`src/rtl/systolic_pkg.sv`:
```
// Shared types and constants for the 1x4 systolic PE row and its operand feeder.
package systolic_pkg;
  localparam int DATA_W = 16;
  localparam int ACC_W  = 32;
  localparam int NUM_PE = 4;
  localparam int K_W    = 16;

  typedef logic [DATA_W-1:0] data_t;

  typedef enum logic [2:0] {
    IDLE,
    CLR,
    RUN,
    DRAIN,
    DONE
  } feeder_state_t;
endpackage

```
`src/rtl/sys_skew_line.sv`:
```
// One operand lane: a registered load stage followed by DEPTH delay stages.
// A cycle without a load shifts a zero in, so bubbles reach the PE as 0 operands.
module sys_skew_line #(
  parameter int DATA_W = 16,
  parameter int DEPTH  = 0
) (
  input  logic              clk,
  input  logic              rst,
  input  logic              load,
  input  logic [DATA_W-1:0] din,
  output logic [DATA_W-1:0] dout
);
  logic [DATA_W-1:0] stage [DEPTH+1];

  always_ff @(posedge clk) begin
    if (rst) begin
      for (int j = 0; j <= DEPTH; j++) stage[j] <= '0;
    end else begin
      stage[0] <= load ? din : '0;
      for (int j = 1; j <= DEPTH; j++) stage[j] <= stage[j-1];
    end
  end

  assign dout = stage[DEPTH];
endmodule

```
`src/rtl/systolic_feeder.sv`:
```
// Operand feeder for a 1x4 systolic PE row: job FSM, beat/drain counters, skewed lanes.
// Optional stall counter output enabled by defining SYSTOLIC_FEEDER_STALL_CNT_EN.
module systolic_feeder
  import systolic_pkg::*;
#(
  parameter int DATA_W = 16,
  parameter int K_W    = 16,
  parameter int NUM_PE = 4
) (
  input  logic                     clk,
  input  logic                     rst,
  input  logic                     start,
  input  logic [K_W-1:0]           k_len,
  input  logic                     in_valid,
  output logic                     in_ready,
  input  logic [NUM_PE*DATA_W-1:0] in_a,
  input  logic [DATA_W-1:0]        in_b,
  output logic                     arr_clr,
  output logic [DATA_W-1:0]        a0_o,
  output logic [DATA_W-1:0]        a1_o,
  output logic [DATA_W-1:0]        a2_o,
  output logic [DATA_W-1:0]        a3_o,
  output logic [DATA_W-1:0]        b0_o,
  output logic                     busy,
  output logic                     done,
`ifdef SYSTOLIC_FEEDER_STALL_CNT_EN
  output logic [K_W-1:0]           stall_cnt,
`endif
  output feeder_state_t            state
);
  // Handshake: a beat transfers on a rising edge where in_valid && in_ready;
  // in_ready is high only in RUN, and in_valid has no effect in any other state.
  localparam logic [1:0] DRAIN_INIT = 2'(NUM_PE - 1);

  feeder_state_t     next_state;
  logic [K_W-1:0]    beat_cnt;
  logic [1:0]        drain_cnt;
  logic              accept;
  logic              last_beat;
  logic [DATA_W-1:0] a_lane [NUM_PE];

  assign accept    = in_valid && in_ready;
  assign last_beat = accept && (beat_cnt == K_W'(1));

  always_ff @(posedge clk) begin
    if (rst) state <= IDLE;
    else     state <= next_state;
  end

  always_comb begin
    next_state = state;
    unique case (state)
      IDLE:    if (start) next_state = CLR;
      CLR:     next_state = (beat_cnt == '0) ? DONE : RUN;
      RUN:     if (last_beat) next_state = DRAIN;
      DRAIN:   if (drain_cnt == '0) next_state = DONE;
      DONE:    next_state = IDLE;
      default: next_state = IDLE;
    endcase
  end

  assign in_ready = (state == RUN);
  assign arr_clr  = (state == CLR);
  assign busy     = (state != IDLE);
  assign done     = (state == DONE);

  always_ff @(posedge clk) begin
    if (rst) begin
      beat_cnt  <= '0;
      drain_cnt <= '0;
    end else begin
      if (state == IDLE && start) beat_cnt <= k_len;
      else if (accept)            beat_cnt <= beat_cnt - K_W'(1);
      // Drain covers the extra hops PE3 needs after the last beat enters lane 0.
      if (last_beat)                            drain_cnt <= DRAIN_INIT;
      else if (state == DRAIN && drain_cnt != '0) drain_cnt <= drain_cnt - 2'd1;
    end
  end

`ifdef SYSTOLIC_FEEDER_STALL_CNT_EN
  always_ff @(posedge clk) begin
    if (rst || state == CLR) begin
      stall_cnt <= '0;
    end else if (state == RUN && !in_valid && stall_cnt != '1) begin
      stall_cnt <= stall_cnt + K_W'(1);
    end
  end
`endif

  sys_skew_line #(.DATA_W(DATA_W), .DEPTH(0)) u_b_lane (
    .clk  (clk),
    .rst  (rst),
    .load (accept),
    .din  (in_b),
    .dout (b0_o)
  );

  for (genvar i = 0; i < NUM_PE; i++) begin : g_a_lane
    sys_skew_line #(.DATA_W(DATA_W), .DEPTH(i)) u_a_lane (
      .clk  (clk),
      .rst  (rst),
      .load (accept),
      .din  (in_a[i*DATA_W +: DATA_W]),
      .dout (a_lane[i])
    );
  end

  assign a0_o = a_lane[0];
  assign a1_o = a_lane[1];
  assign a2_o = a_lane[2];
  assign a3_o = a_lane[3];
endmodule

```
`config.mk`:
```
export PLATFORM = asap7
export DESIGN_NAME = systolic_feeder
export DESIGN_NICKNAME = d
export VERILOG_FILES = /design/src/rtl/systolic_pkg.sv /design/src/rtl/sys_skew_line.sv /design/src/rtl/systolic_feeder.sv
export SDC_FILE = /design/constraint.sdc
export NUM_CORES = 1
export LEC_CHECK = 0
export BUFFER_PORTS_ARGS = -buffer_cell BUFx2_ASAP7_75t_R
export CORE_MARGIN = 2.5
export CORE_UTILIZATION = 55
export CORNER = WC
export DETAILED_ROUTE_END_ITERATION = 16
export PLACE_DENSITY_LB_ADDON = 0.12
export SLEW_MARGIN = 10
export SYNTH_ARGS = -nofsm -noshare
export SYNTH_HDL_FRONTEND = slang
export SYNTH_HIERARCHICAL = 1
export SYNTH_MINIMUM_KEEP_SIZE = 0
export SYNTH_SLANG_ARGS = --single-unit
```
`constraint.sdc`:
```
# times in ps, capacitances in fF
create_clock -name clk -period 475 [get_ports clk]
set_clock_uncertainty 20 [all_clocks]
set_input_delay 47.5 -clock clk [delete_from_list [all_inputs] [get_ports clk]]
set_output_delay 47.5 -clock clk [all_outputs]
set_load 1 [all_outputs]
```
# --- Word level (Yosys, flattened, before mapping) ---
# Memory sizes are Yosys's and may differ from the RTL's.
# Cells that the tools add are included.
totals:
  ff_bits: 21
  n_memories: 5
  out_inout_bits: 87
  mem_bits_rw: 176
  wordCells: 71
  inputBits: 100
classes:
  muxes: 30
  bitwise: 9
  n_reduce_logical: 14
  addsub: 2
  n_eq_ne: 8
memory_table:
  columns: ["memory", "depth", "word_bits", "rd", "rd_clocked_by_memory_dff", "wr", "line", "text"]
  rows:
  - ["g_a_lane[3].u_a_lane.stage", 4, 16, 4, 0, 4, "sys_skew_line.sv:13", "logic [DATA_W-1:0] stage [DEPTH+1];"]
  - ["g_a_lane[2].u_a_lane.stage", 3, 16, 3, 0, 3, "sys_skew_line.sv:13", null]
  - ["g_a_lane[1].u_a_lane.stage", 2, 16, 2, 0, 2, "sys_skew_line.sv:13", null]
  - ["g_a_lane[0].u_a_lane.stage", 1, 16, 1, 0, 1, "sys_skew_line.sv:13", null]
  - ["u_b_lane.stage", 1, 16, 1, 0, 1, "sys_skew_line.sv:13", null]
ops:
  columns: ["cell", "n"]
  rows:
  - ["$mux W16", 18]
  - ["$reduce_or A16 Y1", 2]
  - ["$eq A16 B1 Y1 const B", 1]
  - ["$logic_not A16 Y1", 1]
  - ["$sub A16 B1 Y16 const B", 1]
  - ["$mux W3", 4]
  - ["$pmux W3 S4", 1]
  - ["$or A1 B1 Y1", 9]
  - ["$eq A3 B2 Y1 const B", 2]
  - ["$reduce_bool A2 Y1", 3]
  - ["$mux W1", 5]
  - ["$logic_and A1 B1 Y1", 4]
  - ["$mux W2", 2]
  - ["$ne A2 B2 Y1 const B", 2]
  - ["$eq A3 B1 Y1 const B", 1]
  - ["$eq A3 B3 Y1 const B", 1]
  - ["$logic_not A3 Y1", 1]
  - ["$reduce_and A3 Y1", 1]
  - ["$reduce_bool A3 Y1", 1]
  - ["$logic_not A2 Y1", 1]
  - ["$ne A2 B1 Y1 const B", 1]
  - ["$sub A2 B1 Y2 const B", 1]

# --- Longest topological paths before layout ---
# Gate-level depths: netlist (run 1).
logic_depth:
  ltp_word: 5
  ltp_mapped: 8
  ltp_nobuf: 6

# --- Cells and area by module ---
# Netlist (run 1), hierarchy kept.
by_module_without_submodules:
  columns: ["module", "area_per_inst_um2", "seq_area_each_um2", "n_inst", "cells_per_inst"]
  rows:
  - ["sys_skew_line at g_a_lane[3].u_a_lane", 28.679, 18.662, 1, 152]
  - ["sys_skew_line at g_a_lane[2].u_a_lane", 22.424, 13.997, 1, 135]
  - ["systolic_feeder", 20.266, 6.124, 1, 157]
  - ["sys_skew_line at g_a_lane[0].u_a_lane ...", 8.544, 4.666, 2, 51]
  - ["sys_skew_line at g_a_lane[1].u_a_lane", 16.111, 9.331, 1, 101]

# --- Worst setup path after synthesis (run 1) ---
# No wires, ideal clock.
synth_timing:
  path_type: "register to register"
  start: "reg state[2]"
  end: "reg beat_cnt[11]"
  path_stages_with_launch: 8
  path_buffers: 1
  period_less_slack_ps: 461.0
  setup_time_ps: 9.2
  arrival_ps: 431.8
  setup_slack_ps: 14.0
  required_ps: 445.8
  path_cell_list: "DFFHQNx1 -> INVx4 -> OR4x2 -> INVx4 -> BUFx6f -> AND3x1 -> XNOR2x2 -> AO21x1"
synth_via:
  elab_chain_len: 3
  word_cells_on_any_way: 6
  classes_between: "eq/ne: 1; mux: 1; reduce/logical: 4"
synth_rtl:
  columns: ["element", "line", "text"]
  rows:
  - ["start, declared", "systolic_feeder.sv:29", "output feeder_state_t state"]
  - ["start signal, assigned", "systolic_feeder.sv:47", "else state <= next_state;"]
  - ["$eq A3 B2 Y1", "systolic_feeder.sv:62", "assign in_ready = (state == RUN);"]
  - ["$logic_and A1 B1 Y1", "systolic_feeder.sv:42", "assign accept = in_valid && in_ready;"]
  - ["net accept", "systolic_feeder.sv:38", "logic accept;"]
  - ["$reduce_bool A2 Y1 (no source line)", null, null]
  - ["end signal, assigned", "systolic_feeder.sv:72", "if (state == IDLE && start) beat_cnt <= k_len;"]
  - ["end signal, assigned", "systolic_feeder.sv:73", "else if (accept) beat_cnt <= beat_cnt - K_W'(1);"]
  - ["end, declared", "systolic_feeder.sv:36", "logic [K_W-1:0] beat_cnt;"]
# The timed path passes the listed nets, and every way through them passes these cells.
# A chain may end at the register's enable or synchronous reset.

==> results of run 1 <==
## kinds of logic after synthesis
family | after synthesis | share of synthesized area
and+or+nand+nor | 235 | 0.271
xor gates and xnor gates | 5 | 0.00795
buffers and inverters | 162 | 0.119
DFF | 197 | 0.549
AOI/OAI and AO/OA | 48 | 0.0521
## synthesized netlist by cell type, types with 2 or more instances
cell                    n
AO21x1_ASAP7_75t_R     11
AOI22x1_ASAP7_75t_R     2
INVx1_ASAP7_75t_R      89
BUFx2_ASAP7_75t_R      35
BUFx12f_ASAP7_75t_R    12
NOR2x1_ASAP7_75t_R     81
AND4x1_ASAP7_75t_R      6
BUFx3_ASAP7_75t_R       8
AND3x1_ASAP7_75t_R     44
INVx2_ASAP7_75t_R       2
BUFx6f_ASAP7_75t_R      8
AO32x1_ASAP7_75t_R      3
AND3x4_ASAP7_75t_R     50
AND4x2_ASAP7_75t_R      3
XNOR2x1_ASAP7_75t_R     2
AND5x2_ASAP7_75t_R      2
OA211x2_ASAP7_75t_R     4
AND2x2_ASAP7_75t_R     10
AOI21x1_ASAP7_75t_R    11
DFFHQNx1_ASAP7_75t_R  197
INVx4_ASAP7_75t_R       4
NAND2x1_ASAP7_75t_R     5
OA21x2_ASAP7_75t_R     11
NOR2x2_ASAP7_75t_R     20
OR3x1_ASAP7_75t_R       4
AND5x1_ASAP7_75t_R      6
OAI21x1_ASAP7_75t_R     2
OR2x2_ASAP7_75t_R       2
XOR2x2_ASAP7_75t_R      2
## through the flow
step | cell area [sq um] | setup slack, ps | cells | utilization
6_report | 144 | 6.05 | 1214 | 0.776
3_3_place_gp | 115 | 31.8 | 884 | 0.620
2_1_floorplan | 105 | 14.0 | 647 | -
4_1_cts | 136 | 6.36 | 1104 | 0.733
3_5_place_dp | 115 | 22.2 | 884 | 0.620
5_1_grt | 144 | -1.65 | 1214 | 0.776
## metal layers
| layer | track usage | share of wire | vias up |
|---|---|---|---|
| M7 | 0 | 0 | - |
| M6 | 0 | 0 | 0 |
| M5 | 0.0378 | 0.070 | 0 |
| M4 | 0.0384 | 0.11 | 130 |
| M3 | 0.154 | 0.51 | 399 |
| M2 | 0.130 | 0.31 | 3582 |
| M1 | - | - | 2908 |
## critical path: cells and delay by family (launching register included)
kind,cells,cell delay (ps)
buffers and inverters,5,176
flip-flops,1,82
AND/OR/NAND/NOR,2,139
## flip-flops by register name, indices dropped and copies added, names as in the netlist
register / flops
beat_cnt: 16
g_a_lane.u_a_lane/stage: 160
state: 3
u_b_lane/stage: 16
drain_cnt: 2
## cell type report
cell class              count  area [sq um]
flip-flops and latches    197          57.4
fillers                   754          41.4
inverters                  98          4.77
well taps                 100          2.92
repair buffers            499          36.7
clock buffers              23          4.75
clock inverters             9          2.51
multi-input cells         288          34.7
## what timing repair did
| action | in CTS | in global routing |
|---|---|---|
| endpoints found under the setup margin | 1 | 33 |
| hold buffers | 186 | 111 |
| gates resized for setup | 1 | 2 |
| hold endpoints to repair | 114 | 75 |
| setup buffers | 2 | 0 |
## report_power, final
group	switching, mW	total (mW)	internal (mW)
Sequential	0.00902	0.420	0.411
Combinational	0.0741	0.158	0.0823
Clock	0.148	0.323	0.175
Total	0.231	0.901	0.668
## how the worst min path moves through the flow
| stage | end | slack [ps] | depth (start not counted) |
|---|---|---|---|
| after CTS | u_b_lane/stage[0][5] | -60 | 2 |
| after global routing | beat_cnt[12] | -1 | 4 |
| final | beat_cnt[12] | 4 | 4 |
| after floorplan | g_a_lane[1].u_a_lane/stage[0][0] | 32 | 1 |
| after detailed placement | g_a_lane[1].u_a_lane/stage[0][18] | 52 | 1 |
| after global placement | g_a_lane[2].u_a_lane/stage[0][18] | 52 | 1 |
==> flow_results.org, run 1 <==
** Critical path
- R2R setup slack :: between 6 and 7 ps
- Slowest cell on the critical path :: DFFHQNx1_ASAP7_75t_R
- Setup crit start kind :: flip-flop
- Required time of the critical path :: approximately 560 ps
- The endpoint identified for the worst register-to-register timing path is g_a_lane[1].u_a_lane/stage[0][10].
- Critical Path AT :: around 550 ps
- Start-to-end type of the worst setup path :: flip-flop to flip-flop
- Following the worst setup path forward leads to its endpoint at g_a_lane[1].u_a_lane/stage[0][10].
- Of all nets on the critical path, the largest fanout is 64.
- Critical Path Start :: state[2]
- For the worst flop-to-flop path, the logic depth is 7.
- Ordered list of cells on the worst path :: BUFx2 -> INVx4 -> OR4x2 -> INVx4 -> BUFx10 -> AND3x4 -> BUFx2
- On the worst path, the slowest cell contributes a delay of 82 ps.
- In this run the critical register-to-register path is launched from state[2].
- The worst setup path is captured at a flip-flop.

** CTS
- The tree is rooted in a BUFx4_ASAP7_75t_R.
- Cts bufs inserted :: 17
- In this run the number of H-tree levels came out at 4.
- After clock tree synthesis, the clock-pin slew on the worst setup and hold paths is 30 ps.
- TritonCTS built the clock tree.
- Clock sink count :: approximately 200
- The later pin in the worst-skew pair is clocked with a latency of between 100 and 150 ps.
- Clock Tree Buf Depth :: 2

** STA
- Worst slew slack as a fraction of its limit :: 0.289
- For the final routed database, the setup TNS stands at 0 ps.
- At the pin with the least slew margin, the transition time is 228 ps.
- Shortest period the worst path allows :: about 470 ps
- Of the available clock period, the critical path in the final layout requires 0.987.
- Number of endpoints failing setup at the final stage :: 0
- Post-route worst hold slack :: around 4.4 ps
- Timing would allow up to ~2.1 GHz.
- The count of final hold-check violations is 0.
- Pins over their slew limit :: 0

** Route
- Total routed wirelength :: 2.38 mm
- Routed Antenna Nets :: 0
- The detailed router finished its first iteration with ~100 violations.
- Vias :: about 7000
- The pre-antenna-repair detailed-routing pass consisted of 4 iterations.
- After detailed routing, the M4 layer carries roughly 260 microns of wire.
- Wirelength per Cell :: roughly 2.0 microns
- In the detailed route, the total length drawn on M3 is ~1.2 mm.
- After detailed routing, the number of vias per cell comes to slightly below 6.
- In the routed design, unresolved DRC markers number 0.
- The detailed router put a total of 730 microns of wire on M2.

** Power and ir drop
- Dividing total power by cell area gives a power density of about 6300 nW/um^2.
- Summing internal, switching and leakage power gives ~0.90 mW.
- Worst voltage drop across the vdd grid :: around 2800 uV
- The analysis attributes to cell leakage a power of slightly below 2000 nW.

** Min path
- HP Class :: input port to flip-flop
- Hold path startpoint :: k_len[12]

** Placed design
- Weighted congestion at the end of routability-driven global placement :: slightly above 0.5
- Final HPWL DP :: 1.48 mm
- Port Buffer Count :: 186

** GRT
- Wire length of the first global-routing pass :: ~3.3 mm
- Summed over all layers, the global routing overflow is 0.
- Largest net degree at the start of global routing :: 65
- The number of global-route vias before repair was roughly 6600.
- Total Routing Usage GR :: 0.0735

** Floorplan
- Num ports :: between 150 and 200
- Die extent in y :: around 19 microns
- In this run the horizontal extent of the chip is approximately 19 microns.
- Floorplan Core Area :: roughly 190 sq um
- Initial standard-cell utilization of the core :: 0.565
- Num rows :: 50
- Full die area :: 353 sq um

** Yosys
- Proportion of synthesized flip-flops having asynchronous set or reset :: 0
- Among all flip-flop cells after synthesis, the most frequent one is DFFHQNx1_ASAP7_75t_R.
- Total of warnings raised by yosys :: 38
- A synthesized cell averages 0.162 sq um.
- Synthesis produced ~650 cells.
- Number of library cell types mapped by synthesis :: 40
- Fraction of the yosys area taken by sequential cells :: 0.549
- The share of synthesized area in the top cell type comes to 0.549.
- After synthesis the netlist holds a flip-flop and latch count of approximately 200.
- The biggest area contributor in the post-synthesis netlist is DFFHQNx1_ASAP7_75t_R.
- After synthesis the cells add up to about 100 sq um.
- Post-Syn Nets :: 747
- Cells taking the most area after synthesis :: DFFHQNx1_ASAP7_75t_R, AND3x4_ASAP7_75t_R, NOR2x1_ASAP7_75t_R

** Final layout
- Fraction of final layout cells sized beyond drive strength 1 :: 0.583
- Most common cell after layout, fill and taps aside :: BUFx2_ASAP7_75t_R
- Number of antenna diodes :: 0
- # nets final :: between 1000 and 1500
- In the layout the commonest cells are BUFx2_ASAP7_75t_R, DFFHQNx1_ASAP7_75t_R, INVx1_ASAP7_75t_R.
- The area growth from synthesis to layout is 37.5%.

** Job
- Max-cap violations in this run came to 0.

** Outcome
- Result of the run :: complete, no violations
Power figures use the tool's default switching activity.
==> run 2, diff against run 1 <==
- CORE_ASPECT_RATIO: not set -> 0.8
- CORE_UTILIZATION: 55 -> 45
- GPL_TIMING_DRIVEN: not set -> 0
==> run 2 against run 1 <==
Against the previous run:
- hold slack gained 1.4 ps
- final cell count grew 4.8%
- fmax grew 1.6%
- global-route usage shrank 0.83 points
- non-clock buffer count grew 60
- via count shrank 0.21%
- first-iteration DRC count grew 32%
- total power shrank 0.19%
- combinational power grew 9%
- sequential share of layout area shrank 1.8 points
- sequential cell count is the same
- critical path depth is the same
- critical path type unchanged
==> flow_results.org, run 2 (synthesis results as in run 1) <==
** Route
- The per-cell via count in the routed design came to 5.51 (-4.8%).
- Total routed wirelength :: 2.29 mm (-4.0%)
- The violation count after the first detailed-route iteration is 136 (+32%).
- The remaining design rule violation count was 0 (unchanged).
- The average wire length per cell after detail routing was 1.80 microns (-8.4%).
- Drt pass-1 iters :: 4 (unchanged)
- Routed Antenna Nets :: 0 (unchanged)
- The routed via count is 7004 (-0.21%).

** Critical path
- Max Fanout on Critical Path :: 10 (-84%)
- Count of buffering cells on the critical path with inverters included :: 2 (-3)
- The worst setup path is captured at a flip-flop.
- Most numerous cell on the critical path :: BUFx6f_ASAP7_75t_R
- Largest stage delay on the critical path :: 97 ps (+16 ps)
- The worst setup path is of the flip-flop to flip-flop kind.
- Setup crit start kind :: flip-flop
- The required time reported for the critical path endpoint is 562 ps (+4 ps).
- Broken down by cell family, the worst path's largest delay share belongs to simple AND/OR/NAND/NOR gates.
- The largest individual stage delay along the critical path comes from the cell DFFHQNx1_ASAP7_75t_R.
- Ordered list of cells on the worst path :: AND4x2 -> BUFx6f -> AND5x2 -> AND3x1 -> XNOR2x1 -> OA211x2 -> BUFx6f
- The signal arrival time at the worst endpoint is 548 ps (-4 ps).

** Final layout
- The area growth from synthesis to layout is 44.0%.
- Leading cell types in the layout, fill and taps excluded :: BUFx2_ASAP7_75t_R, DFFHQNx1_ASAP7_75t_R, INVx1_ASAP7_75t_R
- Flip-flop count of the largest register after layout :: 160 (unchanged)
- The fraction of final layout cells with drive strength greater than 1 was 0.604 (+0.0204).
- Number of antenna diodes :: 0 (unchanged)
- The library cell used most frequently in the layout, excluding fill and tap cells, is BUFx2_ASAP7_75t_R.
- The final-stage net count was 1261 (+5.0%).
- Counting flops per register, the top entry is g_a_lane.u_a_lane/stage.
- The utilization after layout was 0.671 (-0.105).
- In the final layout, the registers with the most flip-flops are g_a_lane.u_a_lane/stage x160, beat_cnt x16, u_b_lane/stage x16.
- The final cell count without fillers came to 1272 (+4.8%).

** STA
- The worst-margin pin slew came to 134 ps (-94.1 ps).
- Worst slew slack as a fraction of its limit :: 0.583 (+0.294)
- Setup repair after global routing left no endpoint under its margin.
- Share of the clock period used by the worst path :: 0.972 (-0.0154)
- The upper clock frequency limit is 2.17 GHz (+1.6%).
- The total setup violations reported at the end of the flow came to 0 (unchanged).
- Fin. Hold Viols :: 0 (unchanged)
- The time the worst path needs with I/O delays and setup came to 462 ps (-7.31 ps).
- Pins over their slew limit :: 0 (unchanged)
- The final total negative setup slack was 0 ps (unchanged).

** CTS
- The latest clock arrival within the worst-skew pair was 126 ps (about the same).
- TritonCTS built the clock tree.
- H-tree depth reported by CTS :: 4 (unchanged)
- Buffer cell driving the clock tree root :: BUFx4_ASAP7_75t_R
- Register clock-pin slew on the reported worst setup and hold paths :: 29 ps (about the same)
- The maximum buffer depth of the clock tree was 2 (unchanged).
- Cts bufs inserted :: 17 (unchanged)
- The number of sinks on the clock net came to 197 (unchanged).

** Floorplan
- The I/O pin total was 187 (unchanged).
- The horizontal die dimension came to 22.0 microns (+17%).
- The die boundary height was 18.6 microns (-0.82%).
- Initial standard-cell utilization of the core :: 0.466 (-0.0986)
- The area inside the core boundary came to 224 sq um (+21%).
- Num rows :: 49 (-2.0%)
- The die outline area was 411 sq um (+16%).

** Power and ir drop
- The power density relative to cell area came to 5970 nW/um^2 (-4.7%).
- Worst voltage drop across the vdd grid :: 2310 uV (-17%)
- The leakage power was 2100 nW (+8.1%).

** Placed design
- The detailed-placement wirelength estimate came to 1.63 mm (+9.5%).
- The number of port buffers came to 186 (unchanged).
- The global placer's final weighted congestion was 0.530 (+2.1%).
- The placed cell count was 931 (+5.3%).

** GRT
- Total Routing Usage GR :: 0.0652 (-0.00830)
- Wire length of the first global-routing pass :: 3.35 mm (+2.6%)
- Vias in the first global route :: 6644 (+0.83%)
- The remaining global-route overflow was 0 (unchanged).
- The largest net degree at the start of global routing is 45 (-31%).

** Job
- Max_cap viols :: 0 (unchanged)

** Min path
- HP Class :: input port to flip-flop

** Outcome
- Result of the run :: complete, no violations
==> run 2: cell count changes in the layout (fill, tap and decap cells not counted), sizes merged <==
cell	change
BUF	+56
INV	+3
CKINVDC	+1
==> run 2: stage by stage <==
step | area, sq um | setup slack, ps | hold slack [ps] | power (mW)
after floorplan | 105 | 14.0 | 32.4 | 0.539
after global placement | 121 | -19.7 | 51.0 | 0.570
after detailed placement | 121 | -26.0 | 51.2 | 0.571
after CTS | 142 | 4.83 | -60.6 | 0.887
after global routing | 151 | 5.34 | -1.21 | 0.923
final | 151 | 13.4 | 5.77 | 0.899
==> run 2: layout make-up <==
cell class	count	area [sq um]
buffer	64	7.81
clock buffer	19	3.65
clock inverter	13	3.22
fill	1016	73.7
inverter	98	4.77
multi-input combinational	288	34.7
sequential	197	57.4
tap	98	2.86
timing repair buffer	495	36.2
==> run 2: worst min-delay path, cell delays in order <==
cell and delay (ps):
BUFx2_ASAP7_75t_R 23, BUFx2_ASAP7_75t_R 26, BUFx2_ASAP7_75t_R 26, AND3x1_ASAP7_75t_R 23, BUFx2_ASAP7_75t_R 27
==> run 2: power by group <==
part	switching [mW]	total [mW]	internal, mW
clock	0.160	0.305	0.145
sequential	0.00979	0.421	0.411
combinational	0.0748	0.173	0.0971
==> run 2: what timing repair did <==
item                       CTS  global route
cloned                       0             0
resized for setup            1             4
setup endpoints to repair   35            26
pin swaps                    0             1
hold endpoints to repair    97            71
hold buffers               195           107
setup buffers                3             4
==> run 2: final timing paths <==
| kind | start | end | slack, ps | depth (start not counted) |
|---|---|---|---|---|
| max | beat_cnt[2] | beat_cnt[12] | 13 | 7 |
| min | in_b[1] | u_b_lane/stage[0][1] | 6 | 5 |
| max reg2reg | beat_cnt[2] | beat_cnt[12] | 13 | 7 |
| min reg2reg | g_a_lane[3].u_a_lane/stage[1][15] | g_a_lane[3].u_a_lane/stage[2][15] | 42 | 1 |
==> run 2: per-layer routing <==
| metal | share of wire | track usage | vias to the layer above | wire, microns |
|---|---|---|---|---|
| M7 | 0 | 0 | - | 0 |
| M6 | 0 | 0 | 0 | 0 |
| M5 | 0.073 | 0.0306 | 0 | 167 |
| M4 | 0.096 | 0.0353 | 147 | 220 |
| M3 | 0.51 | 0.139 | 325 | 1170 |
| M2 | 0.32 | 0.113 | 3504 | 735 |
| M1 | - | - | 3028 | - |
==> run 3, diff against run 2 <==
- CORE_UTILIZATION: 45 -> 41
- clock period: 475 -> 520 ps (I/O delays scaled with it)
==> run 3 against run 2 <==
Against the previous run:
- worst setup slack improved by 6.0 ps
- sequential power decreased by 8.6%
- critical endpoint is now u_b_lane/stage[0][10]
- fmax decreased by 7.8%
- clock-buffer cell count unchanged
- final cell count decreased by 1.3%
- combinational power decreased by 12%
- sequential cell count unchanged
- clock power decreased by 8.9%
- global-route usage decreased by 0.57 points
- non-clock buffer count decreased by 21
- via count decreased by 1.9%
==> flow_results.org, run 3 (synthesis results as in run 1) <==
** Final layout
- The number of flip-flops under the largest register name came to 160 (unchanged).
- # nets final :: 1240 (-1.7%)
- Design Area, Final :: 149 sq um (-1.2%)
- The library cells used most frequently in the layout, excluding fill and tap cells, are BUFx2_ASAP7_75t_R, DFFHQNx1_ASAP7_75t_R, INVx1_ASAP7_75t_R.
- Leaving out fill and tap cells, the most frequent cell in the layout is BUFx2_ASAP7_75t_R.
- The utilization after layout came to 0.596 (-0.0749).
- Top flop regs :: g_a_lane.u_a_lane/stage x160, beat_cnt x16, u_b_lane/stage x16
- Post-route non-filler standard cell count :: 1256 (-1.3%)
- Compared with the post-synthesis result, the final layout area differs by 42.3%.
- Ranked by flip-flop count, first place goes to g_a_lane.u_a_lane/stage.
- Fraction of final layout cells sized beyond drive strength 1 :: 0.596 (-0.00756)
- Number of antenna diodes :: 0 (unchanged)
- Filler cell count :: 1132 (+11%)

** Critical path
- The signal arrival time at the worst endpoint came to 585 ps (+37 ps).
- The maximum fanout along the worst path came to 44 (+34).
- STA classifies the critical path endpoint as a flip-flop.
- The worst setup path is of the flip-flop to flip-flop kind.
- Required time of the critical path :: 605 ps (+43 ps)
- Setup crit start kind :: flip-flop

** Placed design
- Final HPWL DP :: 1.64 mm (+1.1%)
- Area post-placement :: 121 sq um (+0.14%)
- The pre-CTS setup slack is 18.6 ps (+44.6 ps).
- Port Buffer Count :: 186 (unchanged)
- Weighted congestion at the end of routability-driven global placement :: 0.533 (+0.62%)
- Number of cells in the design after placement :: 937 (+0.64%)

** STA
- The normalized max-slew margin came to 0.557 (-0.0261).
- Shortest period the worst path allows :: 501 ps (+39.0 ps)
- Setup repair after global routing left no endpoint under its margin.
- The final-layout worst hold slack is 6.25 ps (+0.483 ps).
- Highest Clock Rate :: 2.00 GHz (-7.8%)
- Pin slew with the least headroom to its limit :: 142 ps (+8.34 ps)
- The final total negative setup slack came to 0 ps (unchanged).
- The final cycle utilization of the critical path was 0.963 (-0.00904).
- The count of final hold-check violations was 0 (unchanged).
- The worst setup slack after layout came to 19.3 ps (+5.97 ps).
- Number of endpoints failing setup at the final stage :: 0 (unchanged)
- The number of slew-limit violations in the final report came to 0 (unchanged).

** CTS
- Buffer cell driving the clock tree root :: BUFx4_ASAP7_75t_R
- Clock Tree Buf Depth :: 2 (unchanged)
- Clock sink count :: 197 (unchanged)
- The CTS buffer count came to 17 (unchanged).
- The H-tree level count came to 4 (unchanged).
- Insertion delay to the later sink of the worst-skew pair :: 128 ps (+2 ps)
- Register clock-pin slew on the reported worst setup and hold paths :: 29 ps (about the same)
- TritonCTS built the clock tree.

** Power and ir drop
- Part of the total power dissipated in the clock network :: 0.341 (+0.002)
- The net switching power came to 0.216 mW (-12%).
- The leakage power came to 2070 nW (-1.4%).
- Share of total power consumed by net switching :: 0.264 (-0.00775)
- Flop pwr share :: 0.473 (+0.005)
- The relative contribution of combinational cells to total power came to 0.187 (-0.006).
- The worst supply voltage drop on vdd is 3010 uV (+31%).
- Total internal power :: 0.598 mW (-8.3%)
- Total Power :: 0.816 mW (-9.3%)
- Pwr/cell area :: 5480 nW/um^2 (-8.2%)

** Floorplan
- Floorplan Core Area :: 249 sq um (+11%)
- Die width :: 22.9 microns (+3.7%)
- The die boundary height came to 19.3 microns (+3.5%).
- The I/O pin total came to 187 (unchanged).
- The number of cell rows is 52 (+6.1%).
- The die outline area was 441 sq um (+7.3%).
- The initial core utilization is 0.419 (-0.0469).

** GRT
- Largest net degree at the start of global routing :: 45 (unchanged)
- Wire length of the first global-routing pass :: 3.32 mm (-0.98%)
- The remaining global-route overflow was 0 (unchanged).
- The number of global-route vias before repair came to 6531 (-1.7%).
- The global-route usage over all layers was 0.0594 (-0.00572).

** Route
- Number of DRC violations after detailed-routing iteration 0 :: 132 (-2.9%)
- The remaining number of nets flagged by the antenna check after routing came to 0 (unchanged).
- The routed via count came to 6874 (-1.9%).
- Via count normalized by instance count :: 5.47 (-0.61%)
- The number of detailed-route iterations in the first pass is 3 (-1).
- The average wire length per cell after detail routing was 1.79 microns (-0.54%).
- The aggregate routed wire length was 2.25 mm (-1.8%).
- DRC :: 0 (unchanged)

** Job
- Max_cap viols :: 0 (unchanged)

** Min path
- HP Class :: input port to flip-flop

** Outcome
- The flow ran to the end, and the final reports show no timing, DRC or antenna violations.
[run 3: cell count changes in the layout (fill, tap and decap cells not counted), moves of 2 or more]
cell | previous run | this run
INVx6_ASAP7_75t_R | 4 | 2
BUFx2_ASAP7_75t_R | 528 | 510
BUFx3_ASAP7_75t_R | 8 | 6
BUFx10_ASAP7_75t_R | 18 | 16
INVx5_ASAP7_75t_R | 1 | 4
[run 3: path summary, 6_finish.rpt]
path / cells past startpoint / from / slack (ps) / endpoint
worst max-delay path: 7 / state[2] / 19 / u_b_lane/stage[0][10]
worst min-delay path: 5 / in_a[48] / 6 / g_a_lane[3].u_a_lane/stage[0][0]
worst max register to register: 7 / state[2] / 19 / u_b_lane/stage[0][10]
worst min register to register: 1 / g_a_lane[2].u_a_lane/stage[0][7] / 42 / g_a_lane[2].u_a_lane/stage[0][23]
[run 3: routing by layer]
| metal | wire, microns | vias up | track usage |
|---|---|---|---|
| M6 | 0 | 0 | 0 |
| M7 | 0 | - | 0 |
| M3 | 1120 | 323 | 0.124 |
| M1 | - | 2985 | - |
| M5 | 171 | 0 | 0.0308 |
| M4 | 186 | 131 | 0.0291 |
| M2 | 769 | 3435 | 0.107 |
[run 3: final cells by class]
cell class,instances,area [sq um],area share
timing repair buffer,474,34.6,0.232
buffer,64,7.77,0.0522
sequential,197,57.4,0.386
tap,104,3.03,0.0204
clock inverter,12,2.65,0.0178
clock buffer,19,3.88,0.0261
multi-input combinational,288,34.7,0.233
inverter,98,4.77,0.0320
[run 3: worst max-delay path: stages (launching register included)]
cell and delay (ps):
DFFHQNx1_ASAP7_75t_R 116, INVx4_ASAP7_75t_R 27, OR4x2_ASAP7_75t_R 99, INVx4_ASAP7_75t_R 23, BUFx8_ASAP7_75t_R 60, BUFx12f_ASAP7_75t_R 48, AND3x4_ASAP7_75t_R 39, BUFx2_ASAP7_75t_R 25
[run 3: power groups by stage]
stage | Combinational (mW) | Sequential (mW) | Clock [mW]
finish | 0.152 | 0.385 | 0.278
CTS | 0.143 | 0.385 | 0.282
global route | 0.160 | 0.386 | 0.292
global placement | 0.123 | 0.398 | 0
detailed placement | 0.124 | 0.398 | 0
floorplan | 0.0958 | 0.397 | 0
[run 3: what timing repair did]
| action | CTS | global route |
|---|---|---|
| setup endpoints to repair | 0 | 30 |
| hold endpoints to repair | 95 | 56 |
| hold buffers | 195 | 92 |
| setup buffers | 0 | 1 |
| gates resized for setup | 0 | 3 |
